This design was run with modified .lib files in place of the original ASAP7 PDK's. Gate delays, capacitances and power were changed (see the excerpt below), so these are not the results of the original ASAP7. The PDK's .lef, .gds and wire RC files are unchanged.

===== config.mk =====
export PLATFORM = asap7
export DESIGN_NAME = apb_multi_clk_counter
export DESIGN_NICKNAME = d
export VERILOG_FILES = /design/src/rtl/apb_multi_clk_counter.sv
export SDC_FILE = /design/constraint.sdc
export NUM_CORES = 1
export LEC_CHECK = 0
export ABC_CLOCK_PERIOD_IN_PS = 1070
export BUFFER_PORTS_ARGS = -buffer_cell BUFx3_ASAP7_75t_R
export CORE_UTILIZATION = 55
export CORNER = TC
export CTS_CLUSTER_SIZE = 25
export DETAILED_ROUTE_END_ITERATION = 10
export GPL_ROUTABILITY_DRIVEN = 1
export HOLD_SLACK_MARGIN = 8.0
export PLACE_DENSITY = 0.84
export SLEW_MARGIN = 20
export SYNTH_ARGS = -nofsm -noshare
export SYNTH_HDL_FRONTEND = slang
export SYNTH_SLANG_ARGS = --single-unit
export TC_NLDM_LIB_FILES = /design/modified/asap7sc7p5t_AO_RVT_TT_nldm_211120.lib /design/modified/asap7sc7p5t_INVBUF_RVT_TT_nldm_220122.lib /design/modified/asap7sc7p5t_OA_RVT_TT_nldm_211120.lib /design/modified/asap7sc7p5t_SIMPLE_RVT_TT_nldm_211120.lib /design/modified/asap7sc7p5t_SEQ_RVT_TT_nldm_220123.lib

===== constraint.sdc =====
# times in ps, capacitances in fF
create_clock -name p_clk -period 1070 [get_ports p_clk]
set_input_delay 0 -clock p_clk [delete_from_list [all_inputs] [get_ports p_clk]]
set_output_delay 0 -clock p_clk [all_outputs]
set_load 1 [all_outputs]

===== src/rtl/apb_multi_clk_counter.sv =====
// NUM_CH software-run p_clk cycle counters on a zero-wait APB slave; optional APB_CLK_COUNTER_IRQ_EN adds CMP/IE/irq.
// Latency: writes act on the access edge, read data registers at the setup edge; no backpressure (p_ready tied high).
module apb_multi_clk_counter #(
  parameter int NUM_CH = 4,
  parameter int CNT_W  = 32,
  parameter int ADDR_W = 12
) (
  input  logic        p_clk,
  input  logic        prst_n,
  input  logic [31:0] p_addr,
  input  logic        p_sel,
  input  logic        p_en,
  input  logic        p_write,
  input  logic [31:0] p_wrdata,
  output logic        p_ready,
  output logic [31:0] p_rdata,
  output logic        p_slverr
`ifdef APB_CLK_COUNTER_IRQ_EN
  ,
  output logic        irq
`endif
);

  localparam int IDX_W = ADDR_W - 4;
  localparam logic [IDX_W-1:0] GIDX = IDX_W'(NUM_CH);
  localparam logic [1:0] OFF_CTRL = 2'd0;
  localparam logic [1:0] OFF_STAT = 2'd1;
  localparam logic [1:0] OFF_CNT  = 2'd2;
  localparam logic [1:0] OFF_INFO = 2'd3;
`ifdef APB_CLK_COUNTER_IRQ_EN
  localparam bit HAS_IRQ = 1'b1;
`else
  localparam bit HAS_IRQ = 1'b0;
`endif

  typedef enum logic [1:0] {ST_IDLE = 2'd0, ST_RUN = 2'd1, ST_HALT = 2'd2} st_e;

  st_e                st_q   [NUM_CH];
  st_e                st_d   [NUM_CH];
  logic [CNT_W-1:0]   cnt_q  [NUM_CH];
  logic [CNT_W-1:0]   cnt_d  [NUM_CH];
  logic [NUM_CH-1:0]  ovf_q, ovf_d;
  logic [NUM_CH-1:0]  hit_q, hit_d;
  logic [NUM_CH-1:0]  ie_q, ie_d;
  logic [CNT_W-1:0]   cmp_q  [NUM_CH];
  logic [CNT_W-1:0]   cmp_d  [NUM_CH];
  logic [31:0]        rdata_q, rdata_d, rd_val;
  logic [NUM_CH-1:0]  start_c, stop_c, clr_c;
  logic [CNT_W:0]     inc;
  logic [4:0]         stat;

  logic [IDX_W-1:0] idx;
  logic [1:0]       off;
  logic             is_ch, is_g, dec_err, wr_err, err, wr_ok, setup;
  logic             unused_wdata;

  assign idx     = p_addr[ADDR_W-1:4];
  assign off     = p_addr[3:2];
  assign is_ch   = (idx < GIDX);
  assign is_g    = (idx == GIDX) && (off == OFF_CTRL);
  assign dec_err = (p_addr[31:ADDR_W] != '0) || (p_addr[1:0] != 2'b00) || !(is_ch || is_g);
  assign wr_err  = p_write && is_ch &&
                   ((off == OFF_CNT) ||
                    (!HAS_IRQ && ((off == OFF_STAT) || (off == OFF_INFO))) ||
                    ((off == OFF_CTRL) && p_wrdata[0] && p_wrdata[1]));
  assign err     = dec_err || wr_err;
  assign wr_ok   = p_sel && p_en && p_write && !err;
  assign setup   = p_sel && !p_en;

  assign p_ready      = 1'b1;
  assign p_slverr     = p_sel && p_en && err;
  assign p_rdata      = rdata_q;
  assign unused_wdata = ^p_wrdata;
`ifdef APB_CLK_COUNTER_IRQ_EN
  assign irq = |(hit_q & ie_q);
`endif

  // GCTRL with both start and stop set for a channel leaves that channel alone.
  always_comb begin
    start_c = '0;
    stop_c  = '0;
    clr_c   = '0;
    for (int c = 0; c < NUM_CH; c++) begin
      if (wr_ok && is_ch && (idx == IDX_W'(c)) && (off == OFF_CTRL)) begin
        start_c[c] = p_wrdata[0];
        stop_c[c]  = p_wrdata[1];
        clr_c[c]   = p_wrdata[2];
      end
      if (wr_ok && is_g && (p_wrdata[c] != p_wrdata[16+c])) begin
        start_c[c] = p_wrdata[c];
        stop_c[c]  = p_wrdata[16+c];
      end
    end
  end

  always_comb begin
    inc   = '0;
    ovf_d = ovf_q;
    hit_d = hit_q;
    ie_d  = ie_q;
    for (int c = 0; c < NUM_CH; c++) begin
      st_d[c]  = st_q[c];
      cnt_d[c] = cnt_q[c];
      cmp_d[c] = cmp_q[c];
      if (st_q[c] == ST_RUN) begin
        inc      = {1'b0, cnt_q[c]} + (CNT_W+1)'(1);
        cnt_d[c] = inc[CNT_W-1:0];
        if (inc[CNT_W]) ovf_d[c] = 1'b1;
      end
      if (HAS_IRQ && wr_ok && is_ch && (idx == IDX_W'(c))) begin
        if (off == OFF_CTRL) ie_d[c] = p_wrdata[3];
        if ((off == OFF_STAT) && p_wrdata[4]) hit_d[c] = 1'b0;
        if (off == OFF_INFO) cmp_d[c] = p_wrdata[CNT_W-1:0];
      end
      if (HAS_IRQ && (st_q[c] == ST_RUN) && (cnt_d[c] == cmp_q[c])) hit_d[c] = 1'b1;
      if (clr_c[c]) begin
        st_d[c]  = ST_IDLE;
        cnt_d[c] = '0;
        ovf_d[c] = 1'b0;
      end else if (stop_c[c]) begin
        if (st_q[c] == ST_RUN) st_d[c] = ST_HALT;
      end else if (start_c[c]) begin
        st_d[c] = ST_RUN;
      end
    end
  end

  always_comb begin
    rd_val = '0;
    stat   = '0;
    for (int c = 0; c < NUM_CH; c++) begin
      if (!dec_err && is_ch && (idx == IDX_W'(c))) begin
        stat = {hit_q[c], st_q[c], ovf_q[c], st_q[c] == ST_RUN};
        case (off)
          OFF_STAT: rd_val = 32'(stat);
          OFF_CNT:  rd_val = 32'(cnt_q[c]);
          OFF_INFO: rd_val = HAS_IRQ ? 32'(cmp_q[c]) : {8'(c), 8'(NUM_CH), 16'(CNT_W)};
          default:  rd_val = '0;
        endcase
      end
    end
    rdata_d = setup ? rd_val : rdata_q;
  end

  always_ff @(posedge p_clk) begin
    if (!prst_n) begin
      for (int c = 0; c < NUM_CH; c++) begin
        st_q[c]  <= ST_IDLE;
        cnt_q[c] <= '0;
        cmp_q[c] <= '0;
      end
      ovf_q   <= '0;
      hit_q   <= '0;
      ie_q    <= '0;
      rdata_q <= '0;
    end else begin
      for (int c = 0; c < NUM_CH; c++) begin
        st_q[c]  <= st_d[c];
        cnt_q[c] <= cnt_d[c];
        cmp_q[c] <= cmp_d[c];
      end
      ovf_q   <= ovf_d;
      hit_q   <= hit_d;
      ie_q    <= ie_d;
      rdata_q <= rdata_d;
    end
  end

endmodule

===== asap7_excerpts/config.mk =====
# Excerpt of asap7/config.mk
# The design's config.mk overrides what is set with ?=.
export DONT_USE_CELLS          = *x1p*_ASAP7* *xp*_ASAP7*
export DONT_USE_CELLS          += SDF* ICG*
export IO_PLACER_H             ?= M4
export IO_PLACER_V             ?= M5
export PLACE_DENSITY ?= 0.60
export MIN_ROUTING_LAYER       ?= M2
export MIN_CLK_ROUTING_LAYER   ?= M4
export MAX_ROUTING_LAYER       ?= M7

===== asap7_excerpts/tech.lef =====
# Excerpt of asap7/lef/asap7_tech_1x_201209.lef
LAYER M1
  TYPE ROUTING ;
  DIRECTION VERTICAL ;
  PITCH 0.036 ;
  WIDTH 0.018 ;
END M1
LAYER M2
  TYPE ROUTING ;
  DIRECTION HORIZONTAL ;
  WIDTH 0.018 ;
  PITCH 0.045 0.036 ;
END M2
LAYER M3
  TYPE ROUTING ;
  DIRECTION VERTICAL ;
  PITCH 0.036 ;
  WIDTH 0.018 ;
END M3
LAYER M4
  TYPE ROUTING ;
  DIRECTION HORIZONTAL ;
  PITCH 0.048 ;
  WIDTH 0.024 ;
END M4
LAYER M5
  TYPE ROUTING ;
  DIRECTION VERTICAL ;
  PITCH 0.048 ;
  WIDTH 0.024 ;
END M5
LAYER M6
  TYPE ROUTING ;
  DIRECTION HORIZONTAL ;
  PITCH 0.064 ;
  WIDTH 0.032 ;
END M6
LAYER M7
  TYPE ROUTING ;
  DIRECTION VERTICAL ;
  PITCH 0.064 ;
  WIDTH 0.032 ;
  TYPE ROUTING ;
  DIRECTION VERTICAL ;
END M7
# Excerpt of asap7/lef/asap7sc7p5t_28_R_1x_220121a.lef
SITE asap7sc7p5t
  CLASS CORE ;
  SIZE 0.054 BY 0.270 ;
END asap7sc7p5t

===== asap7_excerpts/setRC.tcl =====
# Excerpt of asap7/setRC.tcl
# Resistance in kohm and capacitance in fF, per um of wire. Final timing uses extracted values instead.
set_layer_rc -layer M2 -resistance 4.62311E-02 -capacitance 1.84542E-01
set_layer_rc -layer M3 -resistance 3.63251E-02 -capacitance 1.53955E-01
set_layer_rc -layer M4 -resistance 2.03083E-02 -capacitance 1.89434E-01
set_layer_rc -layer M5 -resistance 1.93005E-02 -capacitance 1.71593E-01
set_layer_rc -layer M6 -resistance 1.18619E-02 -capacitance 1.76146E-01
set_layer_rc -layer M7 -resistance 1.25311E-02 -capacitance 1.47030E-01
set_wire_rc -signal -resistance 3.23151E-02 -capacitance 1.73323E-01
set_wire_rc -clock -resistance 5.13971E-02 -capacitance 1.44549E-01

===== asap7_excerpts/modified/cells.lib =====
/* Modified .lib (not the original ASAP7 values) */
/* An excerpt, not the whole library; the values are the modified ones that the flow read. It holds,
   for a selection of cell families, the type with the most instances after synthesis of run 1. Some
   cells of the worst setup path after layout of run 1 are included. Some of that path's arcs have
   their delay table, with only the index points near the path's slews and loads. Where several
   tables fit an arc's edges, the slowest sets its delay; tables that set no delay on this path are
   left out. The other tables are samples, cut to their first index points. All files have the units
   and conditions of the first. Everything else is left out. */
/* /design/modified/asap7sc7p5t_AO_RVT_TT_nldm_211120.lib (modified) */
library (asap7sc7p5t_AO_RVT_TT_nldm_211120) {
  delay_model : table_lookup;
  capacitive_load_unit (1,ff);
  leakage_power_unit : "1pW";
  time_unit : "1ps";
  voltage_unit : "1V";
  nom_voltage : 0.7;
  lu_table_template (delay_template_7x7_x1) {
    variable_1 : input_net_transition;
    variable_2 : total_output_net_capacitance;
  }
  cell (AOI221x1_ASAP7_75t_R) {
    area : 0.20412;
    leakage_power () {
      value : 140.46;
    }
    pin (Y) {
      direction : output;
      function : "(!A1 * !B1 * !C) + (!A1 * !B2 * !C) + (!A2 * !B1 * !C) + (!A2 * !B2 * !C)";
      max_capacitance : 46.08;
      timing () {
        related_pin : "A1";
        timing_sense : negative_unate;
        timing_type : combinational;
        cell_rise (delay_template_7x7_x1) {
          index_1 ("5, 10, 20");
          index_2 ("0.72, 1.44");
          values ( \
            "24.3292, 31.6256", \
            "26.5675, 33.9244", \
            "30.354, 37.7492" \
          );
        }
      }
    }
    pin (A1) {
      direction : input;
      capacitance : 1.09402;
    }
    pin (A2) {
      direction : input;
      capacitance : 1.03597;
    }
    pin (B1) {
      direction : input;
      capacitance : 1.09363;
    }
    pin (B2) {
      direction : input;
      capacitance : 1.04297;
    }
    pin (C) {
      direction : input;
      capacitance : 1.07787;
    }
  }
}
/* /design/modified/asap7sc7p5t_INVBUF_RVT_TT_nldm_220122.lib (modified) */
library (asap7sc7p5t_INVBUF_RVT_TT_nldm_211120) {
  lu_table_template (delay_template_7x7_x1) {
    variable_1 : input_net_transition;
    variable_2 : total_output_net_capacitance;
  }
  cell (BUFx2_ASAP7_75t_R) {
    area : 0.0729;
    leakage_power () {
      value : 147.34;
    }
    pin (Y) {
      direction : output;
      function : "A";
      max_capacitance : 92.16;
      timing () {
        related_pin : "A";
        timing_sense : positive_unate;
        timing_type : combinational;
        cell_rise (delay_template_7x7_x1) {
          index_1 ("5, 10, 20");
          index_2 ("1.44, 2.88, 5.76");
          values ( \
            "19.3672, 23.159, 29.9919", \
            "21.4002, 25.1123, 32.0704", \
            "25.0947, 28.8319, 35.6347" \
          );
        }
      }
    }
    pin (A) {
      direction : input;
      capacitance : 0.550307;
    }
  }
  cell (INVx1_ASAP7_75t_R) {
    area : 0.04374;
    leakage_power () {
      value : 91.5743;
    }
    pin (Y) {
      direction : output;
      function : "!A";
      max_capacitance : 46.08;
      timing () {
        related_pin : "A";
        timing_sense : negative_unate;
        timing_type : combinational;
        cell_rise (delay_template_7x7_x1) {
          index_1 ("5, 10, 20");
          index_2 ("0.72, 1.44, 2.88");
          values ( \
            "10.5679, 15.0571, 23.8305", \
            "13.31, 17.7723, 26.4887", \
            "17.7376, 23.361, 32.3818" \
          );
        }
      }
    }
    pin (A) {
      direction : input;
      capacitance : 0.582732;
    }
  }
}
/* /design/modified/asap7sc7p5t_OA_RVT_TT_nldm_211120.lib (modified) */
library (asap7sc7p5t_OA_RVT_TT_nldm_211120) {
  lu_table_template (delay_template_7x7_x1) {
    variable_1 : input_net_transition;
    variable_2 : total_output_net_capacitance;
  }
  power_lut_template (power_template_7x7_x1) {
    variable_1 : input_transition_time;
    variable_2 : total_output_net_capacitance;
  }
  cell (OA22x2_ASAP7_75t_R) {
    area : 0.1458;
    leakage_power () {
      value : 221.366;
    }
    pin (Y) {
      direction : output;
      function : "(A1 * B1) + (A1 * B2) + (A2 * B1) + (A2 * B2)";
      max_capacitance : 92.16;
      timing () {
        related_pin : "A1";
        timing_sense : positive_unate;
        timing_type : combinational;
        cell_rise (delay_template_7x7_x1) {
          index_1 ("5, 10, 20");
          index_2 ("1.44, 2.88, 5.76");
          values ( \
            "21.8545, 25.5254, 31.8446", \
            "23.3387, 26.9976, 33.3211", \
            "26.6863, 30.3359, 36.6477" \
          );
        }
      }
      internal_power () {
        related_pin : "B2";
        when : "(!A1 * A2 * !B1)";
        rise_power (power_template_7x7_x1) {
          index_1 ("5, 10, 20");
          index_2 ("1.44, 2.88, 5.76");
          values ( \
            "0.175575, 0.184119, 0.192924", \
            "0.172053, 0.180275, 0.18923", \
            "0.166545, 0.172617, 0.181386" \
          );
        }
      }
    }
    pin (A1) {
      direction : input;
      capacitance : 0.673099;
    }
    pin (A2) {
      direction : input;
      capacitance : 0.720611;
    }
    pin (B1) {
      direction : input;
      capacitance : 0.615187;
    }
    pin (B2) {
      direction : input;
      capacitance : 0.682231;
    }
  }
}
/* /design/modified/asap7sc7p5t_SIMPLE_RVT_TT_nldm_211120.lib (modified) */
library (asap7sc7p5t_SIMPLE_RVT_TT_nldm_211120) {
  lu_table_template (delay_template_7x7_x1) {
    variable_1 : input_net_transition;
    variable_2 : total_output_net_capacitance;
  }
  power_lut_template (power_template_7x7_x1) {
    variable_1 : input_transition_time;
    variable_2 : total_output_net_capacitance;
  }
  cell (AND2x2_ASAP7_75t_R) {
    area : 0.08748;
    leakage_power () {
      value : 316.048;
    }
    pin (Y) {
      direction : output;
      function : "(A * B)";
      max_capacitance : 92.16;
      timing () {
        related_pin : "B";
        timing_sense : positive_unate;
        timing_type : combinational;
        cell_rise (delay_template_7x7_x1) {
          index_1 ("10, 20, 40");
          index_2 ("1.44, 2.88");
          values ( \
            "22.5149, 26.3727", \
            "25.7764, 29.6057", \
            "31.2286, 35.1515" \
          );
        }
      }
    }
    pin (A) {
      direction : input;
      capacitance : 0.618657;
    }
    pin (B) {
      direction : input;
      capacitance : 0.673692;
    }
  }
  cell (NAND2x1_ASAP7_75t_R) {
    area : 0.08748;
    leakage_power () {
      value : 123.168;
    }
    pin (Y) {
      direction : output;
      function : "(!A) + (!B)";
      max_capacitance : 46.08;
      timing () {
        related_pin : "A";
        timing_sense : negative_unate;
        timing_type : combinational;
        cell_rise (delay_template_7x7_x1) {
          index_1 ("5, 10, 20");
          index_2 ("0.72, 1.44");
          values ( \
            "10.7922, 13.875", \
            "12.5762, 15.7602", \
            "16.3807, 19.5047" \
          );
        }
      }
    }
    pin (A) {
      direction : input;
      capacitance : 1.43577;
    }
    pin (B) {
      direction : input;
      capacitance : 1.43598;
    }
  }
  cell (NOR2x1_ASAP7_75t_R) {
    area : 0.08748;
    leakage_power () {
      value : 144.431;
    }
    pin (Y) {
      direction : output;
      function : "(!A * !B)";
      max_capacitance : 46.08;
      timing () {
        related_pin : "A";
        timing_sense : negative_unate;
        timing_type : combinational;
        cell_rise (delay_template_7x7_x1) {
          index_1 ("5, 10, 20");
          index_2 ("0.72, 1.44, 2.88");
          values ( \
            "16.2383, 21.1471, 30.8174", \
            "18.869, 23.8165, 33.5372", \
            "23.0458, 28.5512, 38.324" \
          );
        }
      }
    }
    pin (A) {
      direction : input;
      capacitance : 0.941278;
    }
    pin (B) {
      direction : input;
      capacitance : 0.956149;
    }
  }
  cell (OR3x1_ASAP7_75t_R) {
    area : 0.08748;
    leakage_power () {
      value : 182.755;
    }
    pin (Y) {
      direction : output;
      function : "(A) + (B) + (C)";
      max_capacitance : 46.08;
      timing () {
        related_pin : "B";
        timing_sense : positive_unate;
        timing_type : combinational;
        cell_fall (delay_template_7x7_x1) {
          index_1 ("80, 160");
          index_2 ("5.76, 11.52, 23.04");
          values ( \
            "95.5081, 124.94, 181.917", \
            "111.858, 141.508, 199.19" \
          );
        }
      }
    }
    pin (A) {
      direction : input;
      capacitance : 0.792622;
    }
    pin (B) {
      direction : input;
      capacitance : 0.741103;
    }
    pin (C) {
      direction : input;
      capacitance : 0.741486;
    }
  }
  cell (TIEHIx1_ASAP7_75t_R) {
    area : 0.04374;
    leakage_power () {
      value : 1.50815;
    }
    pin (H) {
      direction : output;
      function : "1";
    }
  }
  cell (XOR2x2_ASAP7_75t_R) {
    area : 0.16038;
    leakage_power () {
      value : 380.479;
    }
    pin (Y) {
      direction : output;
      function : "(A * !B) + (!A * B)";
      max_capacitance : 92.16;
      timing () {
        related_pin : "B";
        timing_sense : negative_unate;
        timing_type : combinational;
        when : "A";
        cell_rise (delay_template_7x7_x1) {
          index_1 ("20, 40");
          index_2 ("1.44, 2.88");
          values ( \
            "68.6857, 75.5837", \
            "79.3806, 86.3983" \
          );
        }
      }
      internal_power () {
        related_pin : "B";
        when : "!A";
        rise_power (power_template_7x7_x1) {
          index_1 ("5, 10");
          index_2 ("1.44, 2.88");
          values ( \
            "0.217865, 0.224678", \
            "0.214782, 0.221971" \
          );
        }
      }
    }
    pin (A) {
      direction : input;
      capacitance : 1.15105;
    }
    pin (B) {
      direction : input;
      capacitance : 1.21504;
    }
  }
}
/* /design/modified/asap7sc7p5t_SEQ_RVT_TT_nldm_220123.lib (modified) */
library (asap7sc7p5t_SEQ_RVT_TT_nldm_220123) {
  lu_table_template (delay_template_7x7) {
    variable_1 : input_net_transition;
    variable_2 : total_output_net_capacitance;
  }
  power_lut_template (passive_power_template_7x1) {
    variable_1 : input_transition_time;
  }
  cell (DFFHQNx1_ASAP7_75t_R) {
    area : 0.2916;
    leakage_power () {
      value : 250.413;
    }
    pin (QN) {
      direction : output;
      function : "IQN";
      max_capacitance : 46.08;
      timing () {
        related_pin : "CLK";
        timing_sense : non_unate;
        timing_type : rising_edge;
        cell_fall (delay_template_7x7) {
          index_1 ("20, 40");
          index_2 ("5.76, 11.52");
          values ( \
            "134.436, 170.751", \
            "144.345, 180.687" \
          );
        }
      }
    }
    pin (CLK) {
      direction : input;
      capacitance : 0.621904;
      internal_power () {
        when : "(!D * !QN)";
        fall_power (passive_power_template_7x1) {
          index_1 ("5, 10, 20");
          values ( \
            "0.946831, 0.941168, 0.931435" \
          );
        }
      }
    }
    pin (D) {
      direction : input;
      capacitance : 0.732057;
    }
    ff (IQN,IQNN) {
      clocked_on : "CLK";
      next_state : "!D";
    }
  }
}

Results with the modified .lib:
# Cells and area after synthesis of run 1, for the excerpt's cell types
# synth_cells_by_type
cell,count,area_um2
DFFHQNx1,172,50.155
OR3x1,84,7.348
BUFx2,73,5.322
AND2x2,70,6.124
OA22x2,64,9.331
INVx1,62,2.712
XOR2x2,61,9.783
NAND2x1,48,4.199
AOI221x1,26,5.307
NOR2x1,12,1.050
TIEHIx1,1,0.044
types not in the excerpt (25),311,32.630
all cells,984,134.005

# Worst setup path after layout of run 1, arc by arc
# With extracted wires. A load is pins plus wire; the timer also models wire resistance, so a delay can differ from the table's value at that load.
# layout_launch
path_type,reg2reg
launch_clock_arrival_ps,102.1
# layout_path_arcs
cell,arc,edge_in_out,wire_delay_in_ps,input_transition_ps,fanout,load_cap_fF,arc_delay_ps
DFFHQNx1,CLK -> QN,rise -> fall,0.0,24.4,5,5.86,137.0
OR4x1,A -> Y,fall -> fall,0.5,96.8,1,1.01,81.7
OR4x1,D -> Y,fall -> fall,0.1,26.8,9,10.48,116.6
OR3x1,B -> Y,fall -> fall,4.7,131.2,7,6.78,110.9
OR3x1,C -> Y,fall -> fall,0.4,84.6,9,9.15,109.3
OR5x1,E -> Y,fall -> fall,1.1,109.6,1,1.33,95.3
XOR2x2,B -> Y,fall -> rise,0.1,33.6,1,0.70,72.4
AND2x2,B -> Y,rise -> rise,0.0,18.9,1,0.80,23.7
# layout_path_end
t_arrival_ps,856.0
required_time_ps,1149.2
slack_ps,293.2

Results with the modified .lib:
==> out/qor.txt, run 1 <==
Hold EP: cnt_q[1][0]$_SDFFE_PP0P_
die footprint: 310 um^2
global route hottest layer: M2
max cap viols: 0
Multi-input gate area: 75.5 um^2
hold path start: p_wrdata[2]
PwrDens: 3820 nW/um^2
xor/xnor cell area share of the yosys netlist: 7.78%
post-synthesis simple-gate area fraction: 27.5%
final hold viol count: 0
status: completed
Worst-path clk slew: 27 ps
clock share of power: 38.9%
Synth warnings: 1
Worst-Skew Late Latency: 103 ps
Critical Path Sink Type: register
pin count of the biggest net entering global routing: 36
switch share: 20.7%
clk sinks: 172
clock skew: 9.17 ps
worst path required time: 1149 ps
Starting Density: 56.0%
clk buf depth: 2
hold depth: 5
Post-CTS Setup Bufs: 0
Final Max Tran Viols: 0
Fill cells: 1137
PortBufs: 77
min-delay worst type: primary input to register
Post-synth ARST share: 0%
post-synthesis adder-cell area fraction: 0%
combinational family with the most area after synthesis: simple AND/OR/NAND/NOR gates
maximum fanout along the worst path: 9
Seq/Total Area, Yosys: 37.4%
Post-Synthesis Cell Area: 134 um^2
Final Critical Period: 777 ps
wire length per cell: 2.21 um
CP max-delay cell: DFFHQNx1
reg-to-reg critical path startpoint: cnt_q[3][2]$_SDFFE_PP0P_
vias in the first global route: 8636
grt M4 use: 2.51%
Slew @ Worst Pin: 173 ps
number of H-tree levels: 4
maximum VDD drop: 0.00160 V
DRC Markers: 0
Period Utilization, post-route: 72.6%
cell-internal power: 451 uW
CP cell instances: OR4x1 -> OR4x1 -> OR3x1 -> OR3x1 -> OR5x1 -> XOR2x2 -> AND2x2
post-synthesis compound-gate area fraction: 21.1%
Tot Pwr: 570 uW
post-DR vias/cell: 8.06
# diodes: 0
area grow syn2layout: 11.3%
unrepaired setup endpoints after global routing: false
wirelength, routed: 2610 um
Top Ports: 103
setup violators final: 0
GR M3 Demand/Resource: 20.6%
first-pass GRT wire length: 4130 um
reg-to-reg slack, setup: 293 ps
largest area contributor in the netlist: DFFHQNx1
Worst EP arrival: 856 ps
clock root cell: BUFx4
leading cell types by total area after synthesis: DFFHQNx1 37%, XOR2x2 7.3%, OA22x2 7.0%
CP Launch Type: register
Post-Syn Nets: 1053
Worst R2R End: cnt_q[3][23]$_SDFFE_PP0P_
Comb pwr share: 5.4%
Final Wtd Congestion: 0.577
count leader, synth: DFFHQNx1
Via Count: 9534
hpwl dp: 1840 um
Slew Limit Headroom: 45.8%
Max stage delay on crit path: 137 ps
sequential share of power: 55.6%
register area: 50.2 um^2
Setup CP Type: register to register
FF-to-FF path depth: 7
Avg Cell Area, Syn: 0.136 um^2
Nets: 1125
setup TNS: 0 ps
initial DRC count: 296
die height: 17.6 um
fmax: 1290 MHz
synth unique cells: 36
DIE WIDTH: 17.6 um
Pleak: 193 nW
# resized after CTS: 0
Cells after Synth: 984
total CTS buffers: 17
synthesis-stage register bit count: 172
top-area cell type share of the netlist area: 37.4%
Final ANT Viol Nets: 0
share of cells above drive strength 1: 41.2%
M2 usage: 24.4%
Sw Pwr: 118 uW
first-pass iteration count of the detailed router: 4
most common library cells after synthesis: 172 x DFFHQNx1, 84 x OR3x1, 73 x BUFx2
gr usage total: 10.2%
GRT overflow: 0
ys flop type: DFFHQNx1
core area: 239 um^2
CTS tree: done
num rows: 57
## worst max-delay path, delay by kind of cell, from the launching register on
kind / cells / cell delay [ps]
xor+xnor: 1 / 72
flops: 1 / 137
simple gates: 6 / 537
## layer usage
layer	wire, um	vias up
M2	986	5186
M4	249	89
M3	1290	574
M5	81	0
M6	0	0
M7	0	-
M1	-	3685
## registers in the layout (all words and copies together), names as in the netlist
name and cells:
cnt_q 128, ovf_q 4, p_rdata 32, st_q 8
## logic make-up after synthesis
group | after synthesis
AND/OR/NAND/NOR | 399
flip-flops | 172
XOR/XNOR | 65
buffers and inverters | 138
other | 1
AO/OA/AOI/OAI | 209
## worst max-delay path by stage
stage,start,to,slack (ps),cells after the start
2_1_floorplan,cnt_q[0][1]$_SDFFE_PP0P_,cnt_q[0][31]$_SDFFE_PP0P_,388,8
3_3_place_gp,cnt_q[3][2]$_SDFFE_PP0P_,cnt_q[3][22]$_SDFFE_PP0P_,304,7
3_5_place_dp,cnt_q[3][2]$_SDFFE_PP0P_,cnt_q[3][22]$_SDFFE_PP0P_,297,7
4_1_cts,cnt_q[3][2]$_SDFFE_PP0P_,cnt_q[3][22]$_SDFFE_PP0P_,297,7
5_1_grt,cnt_q[3][2]$_SDFFE_PP0P_,cnt_q[3][22]$_SDFFE_PP0P_,276,7
6_report,cnt_q[3][2]$_SDFFE_PP0P_,cnt_q[3][23]$_SDFFE_PP0P_,293,7
## power by group through the flow
stage	clock network [mW]	registers, mW	logic (mW)
6_report	0.222	0.317	0.0310
4_1_cts	0.222	0.317	0.0309
5_1_grt	0.228	0.317	0.0320
3_5_place_dp	0	0.330	0.0286
3_3_place_gp	0	0.331	0.0284
2_1_floorplan	0	0.330	0.0179
## layout make-up
cell class | count | share of cell area [%]
Multi-Input combinational cell | 673 | 50.6
Sequential cell | 172 | 33.6
Timing Repair Buffer | 129 | 7.15
Clock buffer | 17 | 2.26
Clock inverter | 15 | 2.26
Tap cell | 114 | 2.23
Inverter | 62 | 1.83
Tie cell | 1 | 0.0293
## repair_timing
action,4_1_cts,5_1_grt
endpoints found under the setup margin,0,0
hold buffers,42,1
endpoints found under the hold margin,97,1
## per-stage QoR
step                      setup WS, ps  utilization, %  std cells  hold WS (ps)  area [um^2]
final                              293            62.3       1183          8.91          149
after floorplan                    388               -        984          13.9          134
after global routing               276            62.3       1183          8.56          149
after CTS                          297            62.3       1182          10.8          149
after detailed placement           297            58.2       1108          28.9          139
after global placement             304            58.2       1108          28.7          139
## placed cells by master (no fill, tap or decap), types with 22 or more instances in the layout
cell,n
OR5x1,22
OA21x2,32
NAND2x1,48
BUFx3,86
INVx1,61
BUFx2,43
AND3x1,69
OR2x2,29
OAI21x1,35
OR4x1,49
AOI221x1,26
DFFHQNx1,172
AND2x2,70
OA22x2,64
XOR2x2,61
OR3x1,84
Note: power is estimated with default switching activity, not from simulation.
==> inputs of run 2 (changes only) <==
ABC_CLOCK_PERIOD_IN_PS = 729   (was 1070)
clock period = 729 ps   (was 1070 ps; I/O delays follow)
Results with the modified .lib:
==> run 2 against run 1 <==
Effect of this change:
- wire length is 1.6% higher
- hold slack better by 2.4 ps
- clock power is 45% higher
- maximum frequency is 15% higher
- critical path depth stayed put
- utilization is 1.1 points higher
- global-route usage is 0.24 points higher
- power is 46% higher
- combinational power is 46% higher
- largest power group unchanged
==> out/qor.txt, run 2 (synthesized netlist as in run 1, its figures left out) <==
DIE WIDTH: 17.6 um
reg-to-reg slack, setup: 51 ps
die height: 17.6 um
post-DR vias/cell: 7.95
wire length per cell: 2.19 um
Via Count: 9639
share of cells above drive strength 1: 42.7%
maximum VDD drop: 0.00258 V
Largest register FFs: 128
final hold viol count: 0
Pleak: 199 nW
Final Instance Count excl. Fillers: 1212
Slew Limit Headroom: 46.9%
fin area: 152 um^2
Starting Density: 56.0%
Cells after DPL: 1138
Top reg by flops: cnt_q
Slew @ Worst Pin: 170 ps
number of H-tree levels: 4
first-pass iteration count of the detailed router: 4
max cap viols: 0
pin count of the biggest net entering global routing: 36
Final ANT Viol Nets: 0
Fill cells: 1068
Worst EP arrival: 748 ps
Worst-Skew Late Latency: 102 ps
clk buf depth: 2
total CTS buffers: 17
initial DRC count: 223
commonest non-fill, non-tap cell in the layout: DFFHQNx1
GRT overflow: 0
Final Critical Period: 678 ps
hpwl dp: 1900 um
DRC Markers: 0
PwrDens: 5490 nW/um^2
wirelength, routed: 2650 um
most frequent cells in the layout: 172 x DFFHQNx1, 116 x BUFx3, 84 x OR3x1
Final Wtd Congestion: 0.578
Post-CTS Setup Bufs: 0
# resized after CTS: 0
register area: 50.2 um^2
num rows: 57
setup violators final: 0
vias in the first global route: 8855
Worst-path clk slew: 25 ps
clock skew: 8.24 ps
Post-DP Area: 142 um^2
Final Max Tran Viols: 0
Top Ports: 103
CP Launch Type: register
min-delay worst type: primary input to register
maximum fanout along the worst path: 8
fin worst setup slack: 50.6 ps
core area: 239 um^2
Setup CP Type: register to register
clk sinks: 172
Period Utilization, post-route: 93.1%
Placement Setup Slack: 54.7 ps
status: completed
CTS tree: done
Nets: 1154
worst path required time: 799 ps
Critical Path Sink Type: register
Multi-input gate area: 75.5 um^2
# diodes: 0
final core utilization: 63.4%
clock root cell: BUFx4
area grow syn2layout: 13.3%
unrepaired setup endpoints after global routing: false
fmax: 1470 MHz
Tot Pwr: 833 uW
die footprint: 310 um^2
gr usage total: 10.4%
first-pass GRT wire length: 4230 um
Min Hold Slack: 11.3 ps
PortBufs: 77
setup TNS: 0 ps
==> run 2: cell count changes in the layout (fill, tap and decap cells not counted) <==
| cell | previous run | this run |
|---|---|---|
| CKINVDCx12 | 0 | 1 |
| INVx8 | 4 | 3 |
| BUFx3 | 86 | 116 |
| CKINVDCx8 | 0 | 2 |
| INVx3 | 1 | 2 |
| BUFx2 | 43 | 42 |
| INVx6 | 3 | 2 |
| CKINVDCx10 | 4 | 2 |
==> run 2: where the power goes <==
group / switching [mW] / internal, mW
combinational: 0.0211 / 0.0241
sequential: 0.00215 / 0.463
clock: 0.148 / 0.175
total: 0.171 / 0.662
==> run 2: final timing paths <==
path                        endpoint                     start  cells after the start
min          st_q[1][1]$_SDFFE_PP0P_               p_wrdata[0]                      6
min reg2reg    ovf_q[2]$_SDFFE_PP0P_     ovf_q[2]$_SDFFE_PP0P_                      1
max            ovf_q[2]$_SDFFE_PP0P_  cnt_q[2][0]$_SDFFE_PP0P_                      7
max reg2reg    ovf_q[2]$_SDFFE_PP0P_  cnt_q[2][0]$_SDFFE_PP0P_                      7
==> run 2: cell type report <==
class / count / area share [%]
well taps: 114 / 2.19
tie cells: 1 / 0.0288
multi-input cells: 673 / 49.7
flip-flops and latches: 172 / 33.0
clock inverters: 15 / 2.30
inverters: 62 / 1.80
clock buffers: 17 / 2.22
repair buffers: 158 / 8.70
==> run 2: what timing repair did <==
| item | 4_1_cts | 5_1_grt |
|---|---|---|
| hold buffers | 42 | 0 |
| endpoints found under the hold margin | 93 | 0 |
| endpoints found under the setup margin | 0 | 0 |
==> run 2: layer usage <==
| layer | vias to the layer above | wire (um) | GRT usage [%] |
|---|---|---|---|
| M1 | 3743 | - | - |
| M2 | 5198 | 995 | 25.1 |
| M3 | 608 | 1310 | 20.9 |
| M4 | 86 | 270 | 2.58 |
| M5 | 2 | 78 | 2.25 |
| M6 | 2 | 0 | 0 |
| M7 | - | 0 | 0 |
==> run 2: critical path, stage by stage, from the launching register on <==
cell	delay, ps
DFFHQNx1	124
OR2x2	60
OR5x2	106
OR5x2	97
OR3x1	93
OR3x1	82
OR2x2	56
AOI21x1	26
==> inputs of run 3 (changes only) <==
MAX_ROUTING_LAYER = M5   (was default)
Results with the modified .lib:
==> run 3 against run 2 <==
Effect of this change:
- register-to-register slack about the same
- flip-flop and latch count unchanged
- wire length increased by 0.60%
- via count about the same
- sequential share of layout area about the same
- global-route usage increased by 3.1 points
- maximum frequency about the same
- clock skew decreased by 0.80 ps
- clock power increased by 22%
- non-clock buffer count unchanged
- largest power group unchanged
- critical endpoint is now cnt_q[0][31]$_SDFFE_PP0P_
==> out/qor.txt, run 3 (synthesized netlist as in run 1, its figures left out) <==
maximum VDD drop: 0.00288 V
Setup crit start: cnt_q[0][2]$_SDFFE_PP0P_
unrepaired setup endpoints after global routing: false
fin worst setup slack: 50.2 ps
CTS tree: done
setup TNS: 0 ps
CP Launch Type: register
Largest register FFs: 128
core area: 239 um^2
clk buf depth: 2
number of H-tree levels: 4
Nets: 1154
hpwl dp: 1910 um
Cells after DPL: 1139
reg-to-reg slack, setup: 50 ps
wire length per cell: 2.20 um
GRT overflow: 0
status: completed
Pleak: 201 nW
Final Critical Period: 679 ps
DIE WIDTH: 17.6 um
initial DRC count: 245
reg-to-reg critical path startpoint: cnt_q[0][2]$_SDFFE_PP0P_
Final Wtd Congestion: 0.617
# diodes: 0
setup violators final: 0
gr usage total: 13.5%
Top Ports: 103
Worst-Skew Late Latency: 100 ps
Fill cells: 1089
Final ANT Viol Nets: 0
DRC Markers: 0
Post-DP Area: 142 um^2
final hold viol count: 0
hold path start: p_wrdata[1]
post-DR vias/cell: 7.95
max cap viols: 0
worst path required time: 805 ps
clk sinks: 172
Slew Limit Headroom: 46.8%
Starting Density: 56.0%
PortBufs: 77
Setup CP Type: register to register
vias in the first global route: 8746
Worst-path clk slew: 23 ps
clock skew: 7.44 ps
wirelength, routed: 2670 um
Final Max Tran Viols: 0
first-pass iteration count of the detailed router: 4
total CTS buffers: 17
Via Count: 9641
Top reg by flops: cnt_q
commonest non-fill, non-tap cell in the layout: DFFHQNx1
maximum fanout along the worst path: 6
fin area: 152 um^2
Worst EP arrival: 755 ps
Placement Setup Slack: 54.5 ps
Final Instance Count excl. Fillers: 1212
first-pass GRT wire length: 4220 um
# resized after CTS: 0
PwrDens: 5960 nW/um^2
fmax: 1470 MHz
Slew @ Worst Pin: 170 ps
most frequent cells in the layout: 172 x DFFHQNx1, 117 x BUFx3, 84 x OR3x1
num rows: 57
final core utilization: 63.5%
Critical Path Sink Type: register
pin count of the biggest net entering global routing: 36
die height: 17.6 um
min-delay worst type: primary input to register
share of cells above drive strength 1: 42.7%
area grow syn2layout: 13.4%
clock root cell: BUFx4
Period Utilization, post-route: 93.1%
die footprint: 310 um^2
-- run 3: cell count changes in the layout (fill, tap and decap cells not counted), moves of 2 or more --
cell / before / now
INVx8: 3 / 5
CKINVDCx5p33: 3 / 0
BUFx24: 0 / 3
BUFx10: 16 / 18
-- run 3: worst max-delay path, stage by stage (launching register included) --
cell and delay [ps]:
DFFHQNx1 121, OR4x1 75, OR4x2 77, OR5x1 101, OR3x1 87, OR4x1 89, XOR2x2 80, AND2x2 24
-- run 3: through the flow --
stage               hold slack, ps  total power, mW
floorplan                     13.9            0.511
global placement              28.8            0.527
detailed placement            29.2            0.527
CTS                           11.0            0.907
global route                  11.5            0.917
finish                        14.7            0.906
-- run 3: layout make-up --
cell class	instances	area, um^2	area share [%]
multi-input cells	673	75.5	49.7
flip-flops and latches	172	50.2	33.0
repair buffers	158	13.2	8.70
clock buffers	22	5.09	3.35
well taps	114	3.32	2.19
inverters	62	2.73	1.79
clock inverters	10	1.91	1.26
tie cells	1	0.0437	0.0288
-- run 3: path summary, 6_finish.rpt --
check                                    to  cells after the start
hold reg to reg       ovf_q[2]$_SDFFE_PP0P_                      1
hold / removal      st_q[2][0]$_SDFFE_PP0P_                      6
setup reg to reg  cnt_q[0][31]$_SDFFE_PP0P_                      7
setup / recovery  cnt_q[0][31]$_SDFFE_PP0P_                      7
-- run 3: power by group --
part	leakage, nW	total, mW	switching, mW	internal, mW
Combinational	148	0.0452	0.0210	0.0240
Clock	11.9	0.395	0.142	0.253
Sequential	41.2	0.466	0.00216	0.463
Total	201	0.906	0.165	0.740
-- run 3: timing repair --
action | in CTS | in global routing
endpoints found under the hold margin | 94 | 0
setup buffers | 0 | 0
hold buffers | 41 | 0
-- run 3: routing by layer --
layer | wire length, um | global-route usage [%]
M2 | 1020 | 24.9
M4 | 235 | 2.15
M6 | 0 | -
M3 | 1320 | 21.1
M5 | 86 | 2.30
M7 | 0 | -
